$ cat config.mk
export PLATFORM = ihp-sg13g2
export DESIGN_NAME = parity_serial_rx
export DESIGN_NICKNAME = d
export VERILOG_FILES = /design/src/rtl/parity_serial_rx_pkg.sv /design/src/rtl/parity_accum.sv /design/src/rtl/parity_serial_rx.sv
export SDC_FILE = /design/constraint.sdc
export NUM_CORES = 1
export LEC_CHECK = 0
export BUFFER_PORTS_ARGS = -buffer_cell sg13g2_buf_2
export CAP_MARGIN = 5
export CELL_PAD_IN_SITES_DETAIL_PLACEMENT = 0
export CELL_PAD_IN_SITES_GLOBAL_PLACEMENT = 1
export CORE_MARGIN = 25
export CORE_UTILIZATION = 50
export DETAILED_ROUTE_END_ITERATION = 6
export PLACE_DENSITY_LB_ADDON = 0.3
export SLEW_MARGIN = 0
export SYNTH_ARGS = -nofsm -noshare
export SYNTH_HDL_FRONTEND = slang
export SYNTH_SLANG_ARGS = --single-unit
$ cat constraint.sdc
create_clock -name clk -period 3.06 [get_ports clk]
set_clock_uncertainty 0.2 [all_clocks]
set_input_delay 0.612 -clock clk [delete_from_list [all_inputs] [get_ports clk]]
set_output_delay 0.612 -clock clk [all_outputs]
set_load 0.02 [all_outputs]
$ cat src/rtl/parity_serial_rx_pkg.sv
// Shared definitions for the XOR-parity serial receiver and its transmitter peer.
package parity_serial_rx_pkg;

    // Frame position tracked by the receive FSM.
    typedef enum logic [1:0] {
        IDLE   = 2'd0,
        DATA   = 2'd1,
        PARITY = 2'd2,
        STOP   = 2'd3
    } rx_state_e;

    // Line levels that delimit a frame.
    localparam logic START_BIT  = 1'b0;
    localparam logic STOP_BIT   = 1'b1;
    localparam logic IDLE_LEVEL = 1'b1;

endpackage

$ cat src/rtl/parity_accum.sv
// 1-bit running XOR accumulator with synchronous clear and enable.
// Kept standalone so the transmitter can reuse it for parity generation.
module parity_accum (
    input  logic clk,
    input  logic rst_n,
    input  logic clr_i,
    input  logic en_i,
    input  logic bit_i,
    output logic acc_o
);

    logic acc_q;

    // Clear wins over enable; otherwise fold each enabled bit into the XOR.
    always_ff @(posedge clk or negedge rst_n) begin
        if (!rst_n)     acc_q <= 1'b0;
        else if (clr_i) acc_q <= 1'b0;
        else if (en_i)  acc_q <= acc_q ^ bit_i;
    end

    assign acc_o = acc_q;

endmodule

$ cat src/rtl/parity_serial_rx.sv
// Deframes start / DATA_W data bits (LSB first) / parity / stop and reports
// the recovered word with parity and framing status. Advances only on bit_en.
module parity_serial_rx
    import parity_serial_rx_pkg::*;
#(
    parameter int DATA_W     = 8,
    parameter bit ODD_PARITY = 1'b0
) (
    input  logic              clk,
    input  logic              rst_n,
    input  logic              clr,
    input  logic              bit_en,
    input  logic              rx_bit,
    output logic [DATA_W-1:0] data_out,
    output logic              data_valid,
    output logic              parity_err,
    output logic              frame_err,
    output logic              busy
);

    localparam int                CNT_W    = $clog2(DATA_W) + 1;
    localparam logic [CNT_W-1:0] CNT_LAST = CNT_W'(DATA_W - 1);

    rx_state_e         state_q, state_d;
    logic [CNT_W-1:0]  cnt_q, cnt_d;
    logic [DATA_W-1:0] sr_q, sr_d;
    logic [DATA_W-1:0] data_q, data_d;
    logic              perr_q, perr_d;
    logic              dv_q, dv_d;
    logic              pe_q, pe_d;
    logic              fe_q, fe_d;
    logic              busy_q;
    logic              acc_clr, acc_en, acc;

    parity_accum u_accum (
        .clk   (clk),
        .rst_n (rst_n),
        .clr_i (acc_clr),
        .en_i  (acc_en),
        .bit_i (rx_bit),
        .acc_o (acc)
    );

    // Next-state and output decode; clr aborts the frame ahead of any strobe.
    always_comb begin
        state_d = state_q;
        cnt_d   = cnt_q;
        sr_d    = sr_q;
        perr_d  = perr_q;
        data_d  = data_q;
        pe_d    = pe_q;
        fe_d    = fe_q;
        dv_d    = 1'b0;
        acc_clr = 1'b0;
        acc_en  = 1'b0;
        if (clr) begin
            state_d = IDLE;
            cnt_d   = '0;
            acc_clr = 1'b1;
        end else if (bit_en) begin
            case (state_q)
                IDLE: begin
                    if (rx_bit == START_BIT) begin
                        state_d = DATA;
                        cnt_d   = '0;
                        acc_clr = 1'b1;
                    end
                end
                DATA: begin
                    // Right shift: the first (LSB) bit ends up at bit 0.
                    sr_d             = sr_q >> 1;
                    sr_d[DATA_W-1]   = rx_bit;
                    acc_en           = 1'b1;
                    cnt_d            = cnt_q + 1'b1;
                    if (cnt_q == CNT_LAST) state_d = PARITY;
                end
                PARITY: begin
                    perr_d  = acc ^ rx_bit ^ ODD_PARITY;
                    state_d = STOP;
                end
                STOP: begin
                    // Word is delivered even on a bad stop bit; frame_err flags it.
                    data_d  = sr_q;
                    pe_d    = perr_q;
                    fe_d    = (rx_bit != STOP_BIT);
                    dv_d    = 1'b1;
                    state_d = IDLE;
                end
                default: state_d = IDLE;
            endcase
        end
    end

    // State, datapath and registered outputs.
    always_ff @(posedge clk or negedge rst_n) begin
        if (!rst_n) begin
            state_q <= IDLE;
            cnt_q   <= '0;
            sr_q    <= '0;
            perr_q  <= 1'b0;
            data_q  <= '0;
            pe_q    <= 1'b0;
            fe_q    <= 1'b0;
            dv_q    <= 1'b0;
            busy_q  <= 1'b0;
        end else begin
            state_q <= state_d;
            cnt_q   <= cnt_d;
            sr_q    <= sr_d;
            perr_q  <= perr_d;
            data_q  <= data_d;
            pe_q    <= pe_d;
            fe_q    <= fe_d;
            dv_q    <= dv_d;
            busy_q  <= (state_d != IDLE);
        end
    end

    assign data_out   = data_q;
    assign data_valid = dv_q;
    assign parity_err = pe_q;
    assign frame_err  = fe_q;
    assign busy       = busy_q;

endmodule

Yosys cells after proc, flatten, opt, wreduce, memory -nomap -nowiden
Index checks and enable logic that the tools add are counted.
{ "word_totals": {"regBits": 28, "in_bits": 5} }
{ "classes": {"add_sub_neg": 1, "n_eq_ne": 5, "mux": 21, "bitwise_logic": 3, "n_reduce_logical": 9} }
{ "op_table": {"columns": ["cell", "count"], "rows": [
  ["$mux W1", 12],
  ["$mux W4", 3],
  ["$reduce_and A3 Y1", 4],
  ["$mux W2", 4],
  ["$pmux W2 S4", 1],
  ["$pmux W4 S2", 1],
  ["$reduce_bool A2 Y1", 3],
  ["$add A4 B1 Y4 const B", 1],
  ["$eq A2 B2 Y1 const B", 2],
  ["$eq A4 B3 Y1 const B", 1],
  ["$ne A3 B3 Y1 const B", 1],
  ["$reduce_bool A3 Y1", 1],
  ["$eq A2 B1 Y1 const B", 1],
  ["$logic_not A2 Y1", 1],
  ["$not A1 Y1", 2],
  ["$xor A1 B1 Y1", 1]
]} }

Depth between registers and ports, before layout
Gate-level depths: netlist of the first run.
{ "depth": {"depth_word": 6, "mapped_depth": 6, "mapped_depth_nobuf": 4} }

Modules after synthesis
From an unflattened synthesis of the first run, not the netlist that was laid out.
{ "hier_totals": {"cells_unflattened": 99, "area_unflattened_um2": 2202.7} }
{ "by_module_without_submodules": {"columns": ["module", "n_inst", "cells_per_inst", "area_per_inst_um2", "seq_area_each_um2"], "rows": [
  ["parity_serial_rx", 1, 94, 2108.3, 1322.7],
  ["parity_accum", 1, 5, 94.3, 49.0]
]} }

Least setup slack after synthesis of the first run
OpenSTA, ideal clock, no wires.
{ "synth_timing": {"path_type": "input port to flip-flop", "start": "in clr", "end": "reg data_q[0] (netlist: data_out[0])", "setup_ps": 122, "arrival_ps": 1164, "setup_slack_ps": 1574, "path_stages": 5, "n_path_buf": 2, "path_cell_list": "buf_8 nor2b_2 and3_2 buf_8 mux2_1"} }
{ "synth_between": {"elab_chain_len": 2} }
{ "synth_rtl": {"columns": ["item", "line_no", "source"], "rows": [
  ["start: declaration", "parity_serial_rx.sv:11", "input logic clr,"],
  ["$not A1 Y1 (no source line)", null, null],
  ["$reduce_and A3 Y1 (no source line)", null, null],
  ["end signal: assignment", "parity_serial_rx.sv:111", "data_q <= data_d;"],
  ["end: declaration", "parity_serial_rx.sv:27", "logic [DATA_W-1:0] data_q, data_d;"]
]} }
No other way between the ends.
A chain may end at the register's enable or synchronous reset.

Final worst setup path of the first run
{ "layout_timing": {"start": "in bit_en", "end": "reg data_q[1] (netlist: data_out[1])"} }
{ "layout_between": {"elab_chain_len": 1} }
{ "layout_rtl": {"columns": ["item", "line_no", "source"], "rows": [
  ["start: declaration", "parity_serial_rx.sv:12", "input logic bit_en,"],
  ["$reduce_and A3 Y1 (no source line)", null, null]
]} }
No other way between the ends.

==> impl_results.md, run 1 <==
- Status: finished, final reports clean
- Post-synth net total: 100
- Setup TNS: 0 ns
- DIE WIDTH: 116 um
- DP Cell Count: 115
- Die area: 13500 um2
- Die Span Y: 116 um
- Pin count of the biggest net entering global routing: 9
- First-pass GRT wire length: 5.22 mm
- Drt drc: 0
- Synth warnings: 1
- Final setup violation count: 0
- Input/output buffers: 16
- Metal3 wire len: 1.42 mm
- Clock Latency Late Sink: 0.20 ns
- Pwr Density: 279 nW/um2
- WP data arrival: 1.45 ns
- Max Root-Sink Buffers: 2
- Worst setup EP type: flip-flop
- Synth Register Bits: 28
- Avg Cell Area, Syn: 23.1 um2
- Total GRT Usage: 0.0357
- Max-fanout violation count: 0
- Routed len/inst: 26.0 um
- Antenna cells: 0
- Post-CTS Resized: 0
- Crit path required time: 2.95 ns
- Area Growth Syn to Fin: 8.17%
- H-tree Lvls: 2
- Crit start category: primary input
- Tap cell count: 0
- Final hold viol count: 0
- FILL cells: 226
- Fraction of layout cells with a size suffix above 1: 0.208
- Via density: 6.09
- Core area: 4230 um2
- Cell Rows: 17
- Crit path time final: 1.56 ns
- Layout Cells excl Fill: 120
- Kind of critical path: in -> reg
- I/O pins: 17
- Via count: 731
- Synth unique cells: 24
- Clk root buf: buf_2
- Fin. max-slew vios: 0
- Final #Nets: 127
- Reg clk slew, reported paths: 0.07 ns
- Gr ovfl total: 0
- Metal2 wire length: 1.68 mm
- Initial Util: 0.520
- Synth Flop Type: dfrbpq_1
- Instance count of the mapped netlist: 95
- CTS Hold Buffers Added: 0
- Clock Sinks: 28
- WL Metal4: 15 um
- Post-route ant nets: 0
- Top cell type's share of synthesized area: 0.624
- DRT Pass-1 Iters: 4
- HP Class: reg -> reg
- TritonCTS clock tree: built
- Post-synthesis sequential area ratio: 0.624
- Syn Std Cell Area: 2200 um2
- Gpl congestion: 0.462
- DP HPWL: 2.44 mm
- Vias in the first global route: 773
- Fin crit share: 0.509
- Slew @ Worst Pin: 0.274 ns
- Max Fanout on Critical Path: 6
- Drt total wl: 3.11 mm
- Max-cap viol count: 0
- Initial antenna violation count: 0
- Total power: 664 uW
- Max Clk Rate: 642 MHz
- Worst slew margin: 0.891
- Initial DRC count: 57
- CTS Buf Count: 5
- Leading area contributor after synthesis: dfrbpq_1
- Largest cells by area after synthesis: dfrbpq_1 62%, mux2_1 13%, nand2_1 2.6%, o21ai_1 2.5%, buf_8 2.1%
- VDD IR max: 0.987 mV
- Pleak: 0.127 uW
- Post-CTS Setup Bufs: 0
- RSZ-0062 raised after global routing: no
## power breakdown
group          total, uW  internal [uW]  switching [uW]
clock network        100           32.9            67.2
registers            532            520            11.4
logic               32.0           16.4            15.5
total                664            570            94.2
## final cells by class
class | instances | area (um2) | share of cell area
Multi-Input combinational cell | 62 | 755 | 0.317
Inverter | 2 | 10.9 | 0.00458
Clock buffer | 5 | 45.4 | 0.0191
Timing Repair Buffer | 23 | 196 | 0.0824
Sequential cell | 28 | 1370 | 0.577
## stage by stage
| stage | utilization | hold WS [ns] | setup slack (ns) | area [um2] |
|---|---|---|---|---|
| 6_report | 0.563 | 0.0986 | 1.50 | 2380 |
| 5_1_grt | 0.563 | 0.123 | 1.47 | 2380 |
| 4_1_cts | 0.563 | 0.0975 | 1.51 | 2380 |
| 3_5_place_dp | 0.552 | 0.0768 | 1.28 | 2330 |
| 3_3_place_gp | 0.552 | 0.0761 | 1.31 | 2330 |
| 2_1_floorplan | - | 0.0624 | 1.57 | 2200 |
## registers in the layout (all words and copies together) (netlist names), 2 cells and up
signal    flops
state_q       2
sr_q          8
data_out      8
cnt_q         4
## synthesized netlist by cell type, types with 2 or more instances
cell / n
nor2b_2: 2
nand3_1: 2
inv_1: 2
and3_1: 2
mux2_1: 16
buf_8: 2
nor3_1: 4
a21oi_1: 3
nor2_1: 4
nand3b_1: 3
o21ai_1: 6
dfrbpq_1: 28
nand2_1: 8
nor2b_1: 2
xor2_1: 2
## critical path: stages
cell and delay, ns:
buf_2 0.08, nor2b_2 0.15, and3_2 0.23, buf_1 0.17
mux2_2 0.21
## layer usage
metal   global-route usage  share of wire
Metal2              0.0886           0.54
Metal3              0.0577           0.46
Metal4                   0         0.0048
Metal5                   0              0
## placed cells by master (no fill, tap or decap)
cell      instances
a21o_1            1
a21oi_1           3
a221oi_1          1
and2_1            1
and3_1            2
and3_2            1
buf_1             7
buf_2            21
dfrbpq_1         28
inv_1             2
mux2_1           16
mux2_2            1
nand2_1           8
nand2b_1          1
nand3_1           2
nand3b_1          3
nor2_1            4
nor2b_1           2
nor2b_2           2
nor3_1            4
o21ai_1           6
or3_1             1
xnor2_1           1
xor2_1            2
## final timing paths
kind                       slack [ns]                 endpoint  cells after the start                 start
setup reg to reg                 1.79      sr_q[5]$_DFFE_PN0P_                      4  state_q[0]$_DFF_PN0_
setup / recovery                 1.50  data_out[1]$_DFFE_PN0P_                      5                bit_en
hold / removal                    0.1       perr_q$_DFFE_PN0P_                      2    perr_q$_DFFE_PN0P_
max in group asynchronous        1.68      sr_q[3]$_DFFE_PN0P_                      3                 rst_n
min in group asynchronous        0.46     state_q[0]$_DFF_PN0_                      1                 rst_n
hold reg to reg                   0.1       perr_q$_DFFE_PN0P_                      2    perr_q$_DFFE_PN0P_
## kinds of logic after synthesis
kind of cell / synth area share
flops: 0.624
xor+xnor: 0.0198
buf+inv: 0.0330
simple gates: 0.133
mux: 0.141
compound gates: 0.0495
No activity file was read; power rests on OpenSTA's default activity.
==> run 2, diff against run 1 <==
--- a/config.mk
+++ b/config.mk
@@ -10,7 +10,7 @@
 export CELL_PAD_IN_SITES_DETAIL_PLACEMENT = 0
 export CELL_PAD_IN_SITES_GLOBAL_PLACEMENT = 1
 export CORE_MARGIN = 25
-export CORE_UTILIZATION = 50
+export CORE_UTILIZATION = 47
 export DETAILED_ROUTE_END_ITERATION = 6
 export PLACE_DENSITY_LB_ADDON = 0.3
 export SLEW_MARGIN = 0
==> constraint.sdc (replaced) <==
create_clock -name clk -period 1.6 [get_ports clk]
set_clock_uncertainty 0.2 [all_clocks]
set_input_delay 0.32 -clock clk [delete_from_list [all_inputs] [get_ports clk]]
set_output_delay 0.32 -clock clk [all_outputs]
set_load 0.02 [all_outputs]
==> impl_results.md, run 2 (synthesis results as in run 1) <==
- Final setup violation count: 0
- Total GRT Usage: 0.0346
- Pint: 1090 uW
- Reg area: 1370 um2
- Crit path time final: 1.26 ns
- Area Growth Syn to Fin: 8.58%
- Input/output buffers: 16
- Setup TNS: 0 ns
- Die area: 14000 um2
- Cell Rows: 17
- Drt drc: 0
- Gpl congestion: 0.487
- Clk root buf: buf_2
- Kind of critical path: reg -> reg
- Clock power share: 0.154
- Crit path required time: 1.49 ns
- Most frequent cells in the layout: 28 x dfrbpq_1, 22 x buf_2, 16 x mux2_1
- Max-cap viol count: 0
- Vias in the first global route: 832
- RSZ-0062 raised after global routing: no
- Status: finished, final reports clean
- CTS Buf Count: 5
- Max Clk Rate: 792 MHz
- DP HPWL: 2.52 mm
- Sequential Power Share: 0.798
- I/O pins: 17
- Comb power frac: 0.048
- Reg clk slew, reported paths: 0.08 ns
- Final hold viol count: 0
- Die Span Y: 118 um
- Initial Util: 0.506
- Leading cell type in the layout, fill and taps excluded: dfrbpq_1
- Clock Sinks: 28
- Drt total wl: 3.28 mm
- Post-CTS Setup Bufs: 0
- VDD IR max: 2.15 mV
- TritonCTS clock tree: built
- Initial DRC count: 37
- Sw Pwr: 185 uW
- Worst Hold Depth: 2
- Pwr Density: 533 nW/um2
- First-pass GRT wire length: 5.28 mm
- Sw Share: 0.145
- DRT Pass-1 Iters: 4
- Pin count of the biggest net entering global routing: 9
- Fin crit share: 0.789
- Tap cell count: 0
- Routed len/inst: 27.1 um
- DIE WIDTH: 118 um
- CTS Hold Buffers Added: 0
- Final #Nets: 128
- Core area: 4350 um2
- Min-delay src: perr_q$_DFFE_PN0P_
- Fraction of layout cells with a size suffix above 1: 0.215
- Max-fanout violation count: 0
- HP Class: reg -> reg
- Area occupied by multi-input gates: 755 um2
- Antenna cells: 0
- Worst setup path startpoint: state_q[0]$_DFF_PN0_
- Max Root-Sink Buffers: 2
- Worst setup EP type: flip-flop
- Post-CTS Resized: 0
- H-tree Lvls: 2
- WP data arrival: 1.15 ns
- Gr ovfl total: 0
- Min Hold Slack: 0.101 ns
- Initial antenna violation count: 0
- Fin. max-slew vios: 0
- Pleak: 0.133 uW
- Max Fanout on Critical Path: 8
- Slew @ Worst Pin: 0.286 ns
- Crit start category: flip-flop
- Via count: 759
- Post-route ant nets: 0
- Clock Latency Late Sink: 0.20 ns
- Register-to-Register Path Depth: 4
- RR Startpoint: state_q[0]$_DFF_PN0_
- Worst slew margin: 0.886
- FILL cells: 240
- Via density: 6.27
==> run 2: cell type report <==
type | instances | share of cell area
clock buffer | 5 | 0.0190
inverter | 2 | 0.00456
multi-input combinational | 62 | 0.316
sequential | 28 | 0.574
timing repair buffer | 24 | 0.0859
==> run 2: worst paths after layout <==
| kind | to | slack [ns] |
|---|---|---|
| max | sr_q[2]$_DFFE_PN0P_ | 0.34 |
| min | perr_q$_DFFE_PN0P_ | 0.10 |
| max reg2reg | sr_q[2]$_DFFE_PN0P_ | 0.34 |
| min reg2reg | perr_q$_DFFE_PN0P_ | 0.10 |
| max in group asynchronous | sr_q[4]$_DFFE_PN0P_ | 0.77 |
| min in group asynchronous | frame_err$_DFFE_PN0P_ | 0.13 |
==> run 2: per-stage QoR <==
stage	area (um2)	utilization	power, uW	instances	worst slack [ns]
floorplan	2200	-	1070	95	0.406
global placement	2340	0.539	1090	116	0.192
detailed placement	2340	0.539	1100	116	0.168
CTS	2390	0.549	1280	121	0.337
global route	2390	0.549	1310	121	0.274
finish	2390	0.549	1270	121	0.337
==> run 2: critical path: stages, from the launching register on <==
cell and delay, ns:
dfrbpq_1 0.28, nor2b_2 0.18, nand2_1 0.11, buf_1 0.20
mux2_1 0.18
==> run 2: power by group through the flow <==
stage / registers [uW] / clock network [uW] / logic (uW)
floorplan: 1030 / 0 / 40.7
global placement: 1030 / 0 / 59.9
detailed placement: 1040 / 0 / 62.3
CTS: 1020 / 204 / 62.6
global route: 1020 / 227 / 68.7
finish: 1020 / 196 / 61.6
==> run 2: layer usage <==
metal,up-vias,wire length (um),global-route usage
Metal5,-,0,0
Metal4,0,19,0
Metal3,5,1550,0.0566
Metal2,350,1710,0.0848
Metal1,404,-,-
==> run 3, diff against run 2 <==
==> constraint.sdc (replaced) <==
create_clock -name clk -period 1.3 [get_ports clk]
set_clock_uncertainty 0.2 [all_clocks]
set_input_delay 0.26 -clock clk [delete_from_list [all_inputs] [get_ports clk]]
set_output_delay 0.26 -clock clk [all_outputs]
set_load 0.02 [all_outputs]
==> impl_results.md, run 3 (synthesis results as in run 1) <==
- Final #Nets: 130
- Die area: 14000 um2
- Final setup violation count: 0
- Pin count of the biggest net entering global routing: 9
- Reg clk slew, reported paths: 0.08 ns
- Register-to-Register Path Depth: 4
- Drt drc: 0
- Max Clk Rate: 864 MHz
- Crit path time final: 1.16 ns
- Leading cell type in the layout, fill and taps excluded: dfrbpq_1
- DIE WIDTH: 118 um
- DP HPWL: 2.52 mm
- Gr ovfl total: 0
- Gpl congestion: 0.488
- Setup TNS: 0 ns
- Worst slew margin: 0.885
- Fin. max-slew vios: 0
- Die Span Y: 118 um
- RSZ-0062 raised after global routing: no
- CTS Hold Buffers Added: 0
- Clk root buf: buf_2
- Via count: 768
- Input/output buffers: 16
- DP Area: 2370 um2
- Max-fanout violation count: 0
- Initial DRC count: 66
- Crit-path cells: nor2b_2 > nand2_1 > buf_2 > mux2_1
- Reg-to-reg slack, setup: 0.14 ns
- Crit start category: flip-flop
- FF-to-FF End: sr_q[2]$_DFFE_PN0P_
- Max Root-Sink Buffers: 2
- Vias in the first global route: 793
- I/O pins: 17
- WP data arrival: 1.05 ns
- Final hold viol count: 0
- Via density: 6.24
- Reg area: 1370 um2
- Fraction of layout cells with a size suffix above 1: 0.220
- Cell Rows: 17
- Max Fanout on Critical Path: 8
- Clock Sinks: 28
- Most frequent cells in the layout: 28 x dfrbpq_1, 22 x buf_2, 16 x mux2_1
- DRT Pass-1 Iters: 4
- Post-route cell area: 2420 um2
- Crit path required time: 1.19 ns
- Tap cell count: 0
- HP Class: in -> async
- Routed len/inst: 26.0 um
- Antenna cells: 0
- FILL cells: 225
- Fin crit share: 0.890
- Post-CTS Resized: 0
- H-tree Lvls: 2
- CP max stage cell: dfrbpq_1
- Kind of critical path: reg -> reg
- Clock Latency Late Sink: 0.21 ns
- Core area: 4350 um2
- Total GRT Usage: 0.0340
- Initial Util: 0.506
- Pleak: 0.135 uW
- Drt total wl: 3.20 mm
- TritonCTS clock tree: built
- Pwr Density: 647 nW/um2
- Post-CTS Setup Bufs: 0
- Worst setup EP type: flip-flop
- Post-route ant nets: 0
- Initial antenna violation count: 0
- Area Growth Syn to Fin: 9.98%
- Max-cap viol count: 0
- Area occupied by multi-input gates: 755 um2
- Status: finished, final reports clean
- Slowest stage delay, CP: 0.28 ns
- Slew @ Worst Pin: 0.288 ns
- First-pass GRT wire length: 5.13 mm
- RR Startpoint: state_q[0]$_DFF_PN0_
- VDD IR max: 2.36 mV
- CTS Buf Count: 5
run 3: changes by cell type in the layout (fill, tap and decap cells not counted), sizes merged:
cell	delta
buf	+2
run 3: worst max-delay path by stage:
stage	start	endpoint	slack (ns)
final	state_q[0]$_DFF_PN0_	sr_q[2]$_DFFE_PN0P_	0.14
after global routing	state_q[0]$_DFF_PN0_	cnt_q[2]$_DFFE_PN0P_	0.04
after CTS	state_q[0]$_DFF_PN0_	cnt_q[2]$_DFFE_PN0P_	0.14
after detailed placement	bit_en	sr_q[2]$_DFFE_PN0P_	0.04
after global placement	bit_en	data_out[1]$_DFFE_PN0P_	0.06
after floorplan	clr	data_out[0]$_DFFE_PN0P_	0.17
run 3: worst max-delay path, delay by kind of cell, from the launching register on:
kind,cells,cell delay [ns]
multiplexers,1,0.15
AND/OR/NAND/NOR,2,0.26
buffers and inverters,1,0.14
flip-flops,1,0.28
run 3: area by class of cell:
type | count | area share
inverter | 2 | 0.00450
timing repair buffer | 26 | 0.0975
clock buffer | 5 | 0.0188
multi-input combinational | 62 | 0.312
sequential | 28 | 0.567
run 3: metal layers:
metal,global-route usage,wire length [um],up-vias
Metal5,0,0,-
Metal4,0,43,0
Metal3,0.0520,1440,10
Metal2,0.0882,1720,347
Metal1,-,-,411
run 3: report_power, final:
part	internal [uW]	total (uW)	switching (uW)
Combinational	39.9	75.5	35.5
Clock	77.5	240	163
Sequential	1220	1250	26.1
run 3: metrics by stage:
stage	util	total power, uW	setup WS, ns	instances	hold slack (ns)
3_5_place_dp	0.546	1350	0.0441	118	0.0776
3_3_place_gp	0.546	1350	0.0620	118	0.0801
5_1_grt	0.556	1620	0.0386	123	0.0129
2_1_floorplan	-	1320	0.166	95	0.0624
6_report	0.556	1570	0.143	123	0.0396
4_1_cts	0.556	1570	0.136	123	0.0337
